==> src/rtl/alu_mul_seq.sv <==
// alu_mul_seq -- sequential unsigned 16x16->32 multiplier that borrows the
// shared execute-stage ALU. Shift-and-add: each multiplier bit costs one SLL
// cycle (partial = a << idx) and one ADD cycle (acc += b[idx] ? partial : 0).
// The execute stage muxes the alu_* drive outputs onto the ALU while busy.
//
// Build option: define MUL_SEQ_SKIP_ZERO_EN to visit only the set bits of
// op_b (latency 2*popcount(op_b)+1). Default: all 16 bits, latency 33.
//
// Ports:
//   clk       in   system clock, rising edge
//   rst       in   synchronous active-high reset
//   start     in   request a multiply (accepted only in IDLE)
//   abort     in   cancel an in-flight multiply
//   op_a      in   16-bit multiplicand, sampled on accepted start
//   op_b      in   16-bit multiplier, sampled on accepted start
//   busy      out  high in SHIFT, ADD and DONE
//   done      out  one-cycle pulse in DONE
//   product   out  32-bit result, held until the next completion
//   alu_in0   out  ALU operand 0
//   alu_in1   out  ALU operand 1
//   alu_shamt out  ALU shift amount
//   alu_ctrl  out  ALU opcode (ADD=4'h0, SLL=4'h5)
//   alu_out   in   ALU result, combinational in the same cycle
module alu_mul_seq (
  input  logic        clk,
  input  logic        rst,
  input  logic        start,
  input  logic        abort,
  input  logic [15:0] op_a,
  input  logic [15:0] op_b,
  output logic        busy,
  output logic        done,
  output logic [31:0] product,
  output logic [31:0] alu_in0,
  output logic [31:0] alu_in1,
  output logic [4:0]  alu_shamt,
  output logic [3:0]  alu_ctrl,
  input  logic [31:0] alu_out
);

  typedef enum logic [1:0] {
    S_IDLE  = 2'd0,
    S_SHIFT = 2'd1,
    S_ADD   = 2'd2,
    S_DONE  = 2'd3
  } state_t;

  localparam logic [3:0] ALU_ADD = 4'h0;
  localparam logic [3:0] ALU_SLL = 4'h5;

  state_t      state, state_nx;
  logic [15:0] a_q, b_q;
  logic [3:0]  idx;
  logic [31:0] partial, acc;

  logic [3:0]  first_idx;
  logic [3:0]  next_idx;
  logic        last_idx;
  logic        accept;

  assign accept = start & ~abort;

`ifdef MUL_SEQ_SKIP_ZERO_EN
  // First index: lowest set bit of op_b. Next index: lowest set bit of b_q
  // strictly above idx; none left means the current ADD is the last one.
  always_comb begin
    logic found;
    first_idx = '0;
    found     = 1'b0;
    for (int unsigned i = 0; i < 16; i++) begin
      if (op_b[i] && !found) begin
        first_idx = 4'(i);
        found     = 1'b1;
      end
    end
  end

  always_comb begin
    next_idx = idx;
    last_idx = 1'b1;
    for (int unsigned i = 0; i < 16; i++) begin
      if (b_q[i] && (i > 32'(idx)) && last_idx) begin
        next_idx = 4'(i);
        last_idx = 1'b0;
      end
    end
  end
`else
  assign first_idx = '0;
  assign next_idx  = idx + 4'd1;
  assign last_idx  = (idx == 4'hF);
`endif

  // Next-state logic
  always_comb begin
    state_nx = state;
    case (state)
      S_IDLE: begin
        if (accept) begin
`ifdef MUL_SEQ_SKIP_ZERO_EN
          state_nx = (op_b == '0) ? S_DONE : S_SHIFT;
`else
          state_nx = S_SHIFT;
`endif
        end
      end
      S_SHIFT: state_nx = abort ? S_IDLE : S_ADD;
      S_ADD: begin
        if (abort)         state_nx = S_IDLE;
        else if (last_idx) state_nx = S_DONE;
        else               state_nx = S_SHIFT;
      end
      S_DONE:  state_nx = S_IDLE;
      default: state_nx = S_IDLE;
    endcase
  end

  // Moore outputs and ALU drive
  always_comb begin
    busy      = 1'b0;
    done      = 1'b0;
    alu_ctrl  = ALU_ADD;
    alu_in0   = '0;
    alu_in1   = '0;
    alu_shamt = '0;
    case (state)
      S_SHIFT: begin
        busy      = 1'b1;
        alu_ctrl  = ALU_SLL;
        alu_in0   = {16'h0, a_q};
        alu_shamt = {1'b0, idx};
      end
      S_ADD: begin
        busy     = 1'b1;
        alu_ctrl = ALU_ADD;
        alu_in0  = acc;
        alu_in1  = b_q[idx] ? partial : '0;
      end
      S_DONE: begin
        busy = 1'b1;
        done = 1'b1;
      end
      default: ;
    endcase
  end

  always_ff @(posedge clk) begin
    if (rst) begin
      state   <= S_IDLE;
      a_q     <= '0;
      b_q     <= '0;
      idx     <= '0;
      partial <= '0;
      acc     <= '0;
      product <= '0;
    end else begin
      state <= state_nx;
      case (state)
        S_IDLE: begin
          if (accept) begin
            a_q <= op_a;
            b_q <= op_b;
            acc <= '0;
            idx <= first_idx;
`ifdef MUL_SEQ_SKIP_ZERO_EN
            if (op_b == '0) product <= '0;
`endif
          end
        end
        S_SHIFT: begin
          if (!abort) partial <= alu_out;
        end
        S_ADD: begin
          // Aborted operations must leave product untouched.
          if (!abort) begin
            acc <= alu_out;
            if (last_idx) product <= alu_out;
            else          idx     <= next_idx;
          end
        end
        default: ;
      endcase
    end
  end

endmodule
==> config.mk <==
export PLATFORM = asap7
export DESIGN_NAME = alu_mul_seq
export DESIGN_NICKNAME = d
export VERILOG_FILES = /design/src/rtl/alu_mul_seq.sv
export SDC_FILE = /design/constraint.sdc
export NUM_CORES = 1
export LEC_CHECK = 0
export BUFFER_PORTS_ARGS = -buffer_cell BUFx2_ASAP7_75t_R
export CORE_MARGIN = 0.5
export CORE_UTILIZATION = 59
export CORNER = BC
export CTS_BUF_LIST = BUFx16f_ASAP7_75t_R
export DETAILED_ROUTE_END_ITERATION = 7
export PLACE_DENSITY = 0.87
export SYNTH_ARGS = -nofsm -noshare
export SYNTH_HDL_FRONTEND = slang
export SYNTH_SLANG_ARGS = --single-unit
==> constraint.sdc <==
# times in ps, capacitances in fF
create_clock -name clk -period 340 [get_ports clk]
set_input_delay 17 -clock clk [delete_from_list [all_inputs] [get_ports clk]]
set_output_delay 17 -clock clk [all_outputs]
set_load 2 [all_outputs]
==> results.yml, run 1 <==
global_routing:
  grt_pass1_wl_um: 3370
  grt-ovfl-total: 0
  grtUsageTotal_pct: 13.5
  grt_max_degree: 62
  first_global_vias: 7186
worst_hold_path:
  hold_path.class: "input port to flip-flop"
critical_path:
  required_ps: 323
  critPathCaptureType: "output pin"
  startpoint_type: "flip-flop"
  arrival_ps: 313
  cp_max_fo: 24
  critPathMaxStageDelay_ps: 59
  crit_chain: "INVx1 -> AO21x1 -> OR3x1 -> AND3x1 -> BUFx6f -> OAI22x1 -> BUFx2"
  worstSetupPathType: "flip-flop to output pin"
  cp_slowest_cell: "DFFHQNx1"
timing:
  hold_viol_final: 0
  fin_hold_ws_ps: 4.08
  fmax_mhz: 3030
  grt_setup_unrepaired: "false"
  maxSlewHeadroom_pct: 43.5
  worst_pin_slew_ps: 181
  finalSetupViolCount: 0
  post-route-period-util_pct: 97.0
  drv_slew: 0
  tns_ps: 0
  clock_skew_ps: 7.19
  min_period_ps: 330
place:
  placed_cells: 939
  hpwl_um: 1410
  gp_congestion: 0.593
  place_area_um2: 107
  port_buffers: 171
synth:
  ys_ff_latch: 134
  ys_types: 25
  synth-main-ff-cell: "DFFHQNx1"
  ys_warn_count: 1
  synth_area_per_cell_um2: 0.131
  synthTopCellsByArea: "DFFHQNx1 (40%), OA211x2 (12%), NAND2x1 (9.6%)"
  async_reset_ff_share_pct: 0
  yosysMostFrequentCell: "DFFHQNx1"
  synth_area_um2: 96.5
  yosys.area.top_type: "DFFHQNx1"
  yosysSeqAreaShare_pct: 40.5
  synth_top_area_share_pct: 40.5
  syn_inst: 737
  synth_common_cells: "DFFHQNx1 (134), NAND2x1 (106), OA211x2 (98)"
cells_and_area:
  drive_above_1_share_pct: 47.2
  finalInstanceArea_um2: 119
  final_cells: 1049
  fin_nets: 1015
  antenna_cells: 0
  syn_to_final_growth_pct: 23.6
clock_network:
  cts_buffer_depth: 2
  cts_made_buffers: 17
  cts.reportedPaths.clkPinSlew_ps: 9
  clkLatencyLatePin_ps: 48
  post_cts.repair.setup_buffers: 0
  htree_levels: 4
  cts.sink_count: 134
  tritoncts: "done"
  clock-root-buffer: "BUFx16f"
route:
  detail-route-antenna-nets: 0
  drc: 0
  initialDrtViolationCount: 186
  wirelength_um: 2110
  num_vias: 7845
  viasPerCell: 7.48
  firstDrtPassIters: 4
  avgRoutedWirePerCell_um: 2.01
power_and_ir_drop:
  power_mw: 1.53
  ir_worst_vdd_mv: 4.85
  p_leak_nw: 76.0
  powerDensity_nw_per_um2: 12800
floorplanning:
  die_w_um: 13.8
  die_h_um: 13.8
  core-area_um2: 162
  rows: 47
  pin_count: 175
  start_util_pct: 59.7
  dieArea_um2: 190
run:
  cap_violations: 0
outcome:
  status: "completed"
[power breakdown]
part	switching (mW)	leakage [nW]	internal, mW	total [mW]
Combinational	0.0717	47.8	0.0665	0.138
Clock	0.265	6.15	0.489	0.754
Sequential	0.0144	22.0	0.620	0.635
Total	0.351	76.0	1.18	1.53
[placed cells by master, fill, tap and decap left out, types with 2 or more instances in the layout]
master    Yosys  final
AND2x2       11     11
AND3x1        6      6
AND4x1       34     34
AO21x1        9      9
BUFx16f       0     18
BUFx2        68    254
BUFx3         9     11
BUFx6f        2      7
DFFHQNx1    134    134
INVx1        41     41
INVx2         0      9
NAND2x1     106    105
NOR2x1       51     51
OA211x2      98     98
OA21x2       34     34
OAI22x1      48     48
OR2x2         3      3
OR3x1        72     70
OR3x2         0      2
TIELOx1       1      3
[metal layers]
metal	track usage, %	wire length, um	vias up
M4	4.09	227	114
M3	25.8	1020	562
M5	3.91	72	0
M2	32.1	790	4170
M6	0	0	0
M1	-	-	2999
M7	0	0	-
[logic make-up (layout without fill, tap and decap cells)]
logic type,Yosys count,count (layout),share of synthesized area (%)
other cells,1,3,0.0453
simple gates,285,285,26.4
flops,134,134,40.5
buf+inv,125,341,9.12
compound gates,192,192,23.9
[path summary, 6_finish.rpt]
check / start / end / slack (ps) / cells past startpoint
hold / removal: op_a[7] / a_q[7] / 4 / 3
setup / recovery: idx[1] / alu_in1[4] / 10 / 7
hold reg to reg: acc[16] / acc[16] / 55 / 2
setup reg to reg: idx[0] / product[16] / 72 / 6
[sequential cells by signal, summed over array words and instances (netlist names)]
signal,cells
product,32
state,2
partial,32
a_q,16
idx,4
acc,32
b_q,16
[metrics by stage]
stage	worst slack (ps)	utilization, %
detailed placement	70.5	66.1
CTS	14.5	73.8
global route	4.74	73.8
global placement	78.8	66.1
finish	10.3	73.8
floorplan	131	-
[layout make-up]
cell class	instances	area (um^2)
repair buffers	272	20.5
well taps	94	2.74
inverters	42	1.88
flip-flops and latches	134	39.1
clock buffers	18	5.77
multi-input cells	477	48.7
fillers	722	42.4
clock inverters	9	0.510
tie cells	3	0.131
[critical path: cells and delay by family (launching register included)]
family | cells | cell delay (ps)
AO/OA/AOI/OAI | 2 | 42
buffers and inverters | 3 | 85
flip-flops | 1 | 59
AND/OR/NAND/NOR | 2 | 61
[timing repair]
action | CTS | global route
hold buffers | 83 | 0
gates resized for setup | 0 | 0
endpoints found under the hold margin | 109 | 0
No activity file was read; power rests on OpenSTA's default activity.
==> inputs of run 2 (changes only) <==
CORE_UTILIZATION = 50   (was 59)
GPL_ROUTABILITY_DRIVEN = 0   (was not set)
GPL_TIMING_DRIVEN = 0   (was not set)
PLACE_DENSITY = 0.76   (was 0.87)
==> results.yml, run 2 (same netlist as run 1, synthesis figures left out) <==
global_routing:
  grt_max_degree: 17
  grtUsageTotal_pct: 12.5
  use_m2_pct: 29.2
  grt-ovfl-total: 0
  grt_use_m3_pct: 24.7
  first_global_vias: 7427
  grt_busiest_layer: "M2"
  use_m4_pct: 3.35
  grt_pass1_wl_um: 3590
critical_path:
  worstSetupPathType: "flip-flop to output pin"
  arrival_ps: 276
  cp_max_fo: 10
  startpoint_type: "flip-flop"
  critPathCaptureType: "output pin"
  required_ps: 323
timing:
  hold_viol_final: 0
  drv_slew: 0
  fmax_mhz: 3410
  clock_skew_ps: 4.43
  maxSlewHeadroom_pct: 76.9
  fin_hold_ws_ps: 4.36
  grt_setup_unrepaired: "false"
  finalSetupViolCount: 0
  min_period_ps: 293
  post-route-period-util_pct: 86.2
  tns_ps: 0
  worst_pin_slew_ps: 73.9
clock_network:
  post_cts.repair.setup_buffers: 0
  clkLatencyLatePin_ps: 46
  cts.reportedPaths.clkPinSlew_ps: 9
  htree_levels: 4
  cts_made_buffers: 17
  tritoncts: "done"
  clock-root-buffer: "BUFx16f"
  cts.sink_count: 134
  cts_buffer_depth: 2
floorplanning:
  start_util_pct: 50.7
  die_h_um: 14.9
  dieArea_um2: 222
  core-area_um2: 190
  rows: 51
  pin_count: 175
  die_w_um: 14.9
place:
  port_buffers: 171
  hpwl_um: 1670
outcome:
  status: "completed"
route:
  detail-route-antenna-nets: 0
  avgRoutedWirePerCell_um: 1.99
  num_vias: 8014
  initialDrtViolationCount: 220
  firstDrtPassIters: 4
  viasPerCell: 7.01
  drc: 0
  wirelength_um: 2280
cells_and_area:
  fin_nets: 1097
  antenna_cells: 0
  layout_commonest_cell: "BUFx2"
  most-common-layout-cells: "BUFx2 (339), DFFHQNx1 (134), NAND2x1 (106), OA211x2 (98), OR3x1 (72)"
  reg_top3: "acc (32), partial (32), product (32)"
  syn_to_final_growth_pct: 31.0
  drive_above_1_share_pct: 51.0
run:
  cap_violations: 0
power_and_ir_drop:
  p_leak_nw: 83.1
  powerDensity_nw_per_um2: 12700
  ir_worst_vdd_mv: 5.59
  power_mw: 1.61
worst_hold_path:
  hold_path.class: "input port to flip-flop"
## run 2: what timing repair did
| item | CTS | global route |
|---|---|---|
| gates resized for setup | 0 | 0 |
| endpoints found under the hold margin | 118 | 0 |
| hold buffers | 100 | 0 |
## run 2: final timing paths
| check | startpoint | to | slack (ps) | cells after the start |
|---|---|---|---|---|
| setup reg to reg | idx[2] | product[18] | 118 | 8 |
| setup / recovery | state[1] | alu_in0[20] | 47 | 7 |
| hold reg to reg | acc[26] | acc[26] | 55 | 2 |
| hold / removal | alu_out[4] | product[4] | 4 | 3 |
## run 2: cell type report
cell class                 instances  area, um^2
fill                            1005        63.9
multi-input combinational        477        48.6
sequential                       134        39.1
timing repair buffer             271        19.8
buffer                            83        6.94
clock buffer                      20        6.42
tap                              102        2.97
inverter                          42        1.87
clock inverter                    12       0.671
tie                                3       0.131
## run 2: power breakdown
part / internal, mW / switching [mW]
clock network: 0.545 / 0.280
registers: 0.620 / 0.0138
logic: 0.0752 / 0.0759
## run 2: per-stage QoR
stage,instance area [um^2],setup slack (ps),util (%),instances
6_report,126,47.1,66.4,1144
5_1_grt,126,38.5,66.4,1144
4_1_cts,126,47.8,66.4,1144
3_5_place_dp,112,100,58.9,1012
3_3_place_gp,112,100,58.9,1012
2_1_floorplan,96.6,131,-,739
## run 2: critical path, cell delays in order (launching register included)
cell	delay, ps
DFFHQNx1	34
BUFx2	26
INVx1	26
NAND2x1	32
BUFx2	34
BUFx2	38
NOR2x1	16
BUFx2	19
## run 2: per-layer routing
layer | vias to the layer above | routed length [um]
M3 | 518 | 1110
M7 | - | 0
M2 | 4201 | 890
M1 | 3168 | -
M4 | 127 | 199
M5 | 0 | 79
M6 | 0 | 0
==> inputs of run 3 (changes only) <==
BUFFER_PORTS_ARGS = not set   (was -buffer_cell BUFx2_ASAP7_75t_R)
CORE_UTILIZATION = 30   (was 50)
DONT_BUFFER_PORTS = 1   (was not set)
PLACE_DENSITY = not set   (was 0.76)
==> results.yml, run 3 (same netlist as run 1, synthesis figures left out) <==
outcome:
  status: "completed"
critical_path:
  r2r_end: "product[10]"
  startpoint_type: "flip-flop"
  critical_path_buf_inv_count: 4
  cp_max_fo: 10
  critPathCaptureType: "output pin"
  required_ps: 323
  crit_path_frequent_cell: "BUFx2"
  cp_slowest_cell: "BUFx2"
  crit_cells: 6
  critPathCapture: "alu_in0[31]"
  rr_worst_depth: 9
  crit_chain: "BUFx2 -> INVx1 -> NAND2x1 -> BUFx2 -> BUFx2 -> NOR2x1"
  r2r_start: "idx[1]"
  reg2reg_slack_ps: 106
  critical_path.startpoint: "state[1]"
  worstSetupPathType: "flip-flop to output pin"
  arrival_ps: 268
  crit_family: "buffers and inverters"
  critPathMaxStageDelay_ps: 38
worst_hold_path:
  hold_path.class: "input port to flip-flop"
floorplanning:
  die_h_um: 18.9
  pin_count: 175
  start_util_pct: 30.3
  rows: 66
  die_w_um: 18.9
  core-area_um2: 319
  dieArea_um2: 359
clock_network:
  cts.reportedPaths.clkPinSlew_ps: 10
  htree_levels: 4
  cts_made_buffers: 17
  cts_buffer_depth: 2
  cts_resized: 0
  ctsHoldBuffers: 181
  tritoncts: "done"
  cts.sink_count: 134
  clock-root-buffer: "BUFx16f"
  post_cts.repair.setup_buffers: 0
  clkLatencyLatePin_ps: 47
timing:
  worst_pin_slew_ps: 76.2
  fmax_mhz: 3510
  min_period_ps: 285
  tns_ps: 0
  finalSetupViolCount: 0
  grt_setup_unrepaired: "false"
  maxSlewHeadroom_pct: 76.2
  drv_slew: 0
  fin_ws_ps: 55.0
  hold_viol_final: 0
  post-route-period-util_pct: 83.8
  clock_skew_ps: 4.58
place:
  placed_cells: 871
  place_area_um2: 100
  hpwl_um: 1920
  port_buffers: 0
  dp_slack_ps: 102
route:
  wl_m2_um: 1060
  initialDrtViolationCount: 124
  dr_wl_m4_um: 248
  detail-route-antenna-nets: 0
  wirelength_um: 2590
  wl_m3_um: 1190
  avgRoutedWirePerCell_um: 2.36
  num_vias: 7630
  firstDrtPassIters: 4
  viasPerCell: 6.97
  drc: 0
power_and_ir_drop:
  powerDensity_nw_per_um2: 13600
  ir_worst_vdd_mv: 6.45
  p_leak_nw: 78.6
  power_mw: 1.66
cells_and_area:
  layout_commonest_cell: "BUFx2"
  syn_to_final_growth_pct: 26.4
  final_cells: 1095
  drive_above_1_share_pct: 47.4
  reg_top3: "acc (32), partial (32), product (32)"
  antenna_cells: 0
  fin_nets: 1019
  finalInstanceArea_um2: 122
  most-common-layout-cells: "BUFx2 (261), DFFHQNx1 (134), NAND2x1 (106), OA211x2 (98), OR3x1 (72)"
global_routing:
  grt_pass1_wl_um: 3880
  grt-ovfl-total: 0
  first_global_vias: 7076
  grt_max_degree: 17
  grtUsageTotal_pct: 8.72
run:
  cap_violations: 0
==> run 3: cell types whose count changed in the layout (fill, tap and decap cells not counted) <==
cell / delta
INVx2: -1
INVx1: -4
BUFx16f: +1
BUFx2: -78
INVx5: +3
==> run 3: how the worst min path moves through the flow <==
stage               startpoint  endpoint  depth (start not counted)
floorplan                  rst    idx[0]                          1
global placement           rst    idx[0]                          1
global route           op_b[0]    b_q[0]                          3
finish                 op_b[0]    b_q[0]                          3
CTS                   op_b[12]   b_q[12]                          3
detailed placement         rst    idx[0]                          1
==> run 3: per-stage QoR <==
step	hold WS (ps)	util, %
floorplan	11.7	-
global placement	12.2	31.5
detailed placement	12.2	31.5
CTS	-0.807	38.0
global route	-0.0377	38.3
finish	2.60	38.3
==> run 3: layout make-up <==
type,count,area [um^2]
fill,1518,196
multi-input combinational,477,48.6
sequential,134,39.1
timing repair buffer,193,14.1
buffer,83,6.94
clock buffer,21,6.74
tap,132,3.85
inverter,42,1.87
clock inverter,10,0.744
tie,3,0.131
==> run 3: routing by layer <==
metal	track usage (%)	share of wire, %
M3	16.4	46
M4	3.56	9.6
M7	0	0
M2	20.4	41
M5	2.43	3.3
M6	0	0
==> run 3: tightest hold or removal path, cell delays in order <==
cell and delay, ps:
BUFx2 11, OA211x2 20, BUFx2 13
==> run 3: power by group <==
group          internal [mW]  switching [mW]  total, mW
logic                 0.0753          0.0765      0.152
clock network          0.575           0.299      0.874
registers              0.619          0.0136      0.633
total                   1.27           0.389       1.66
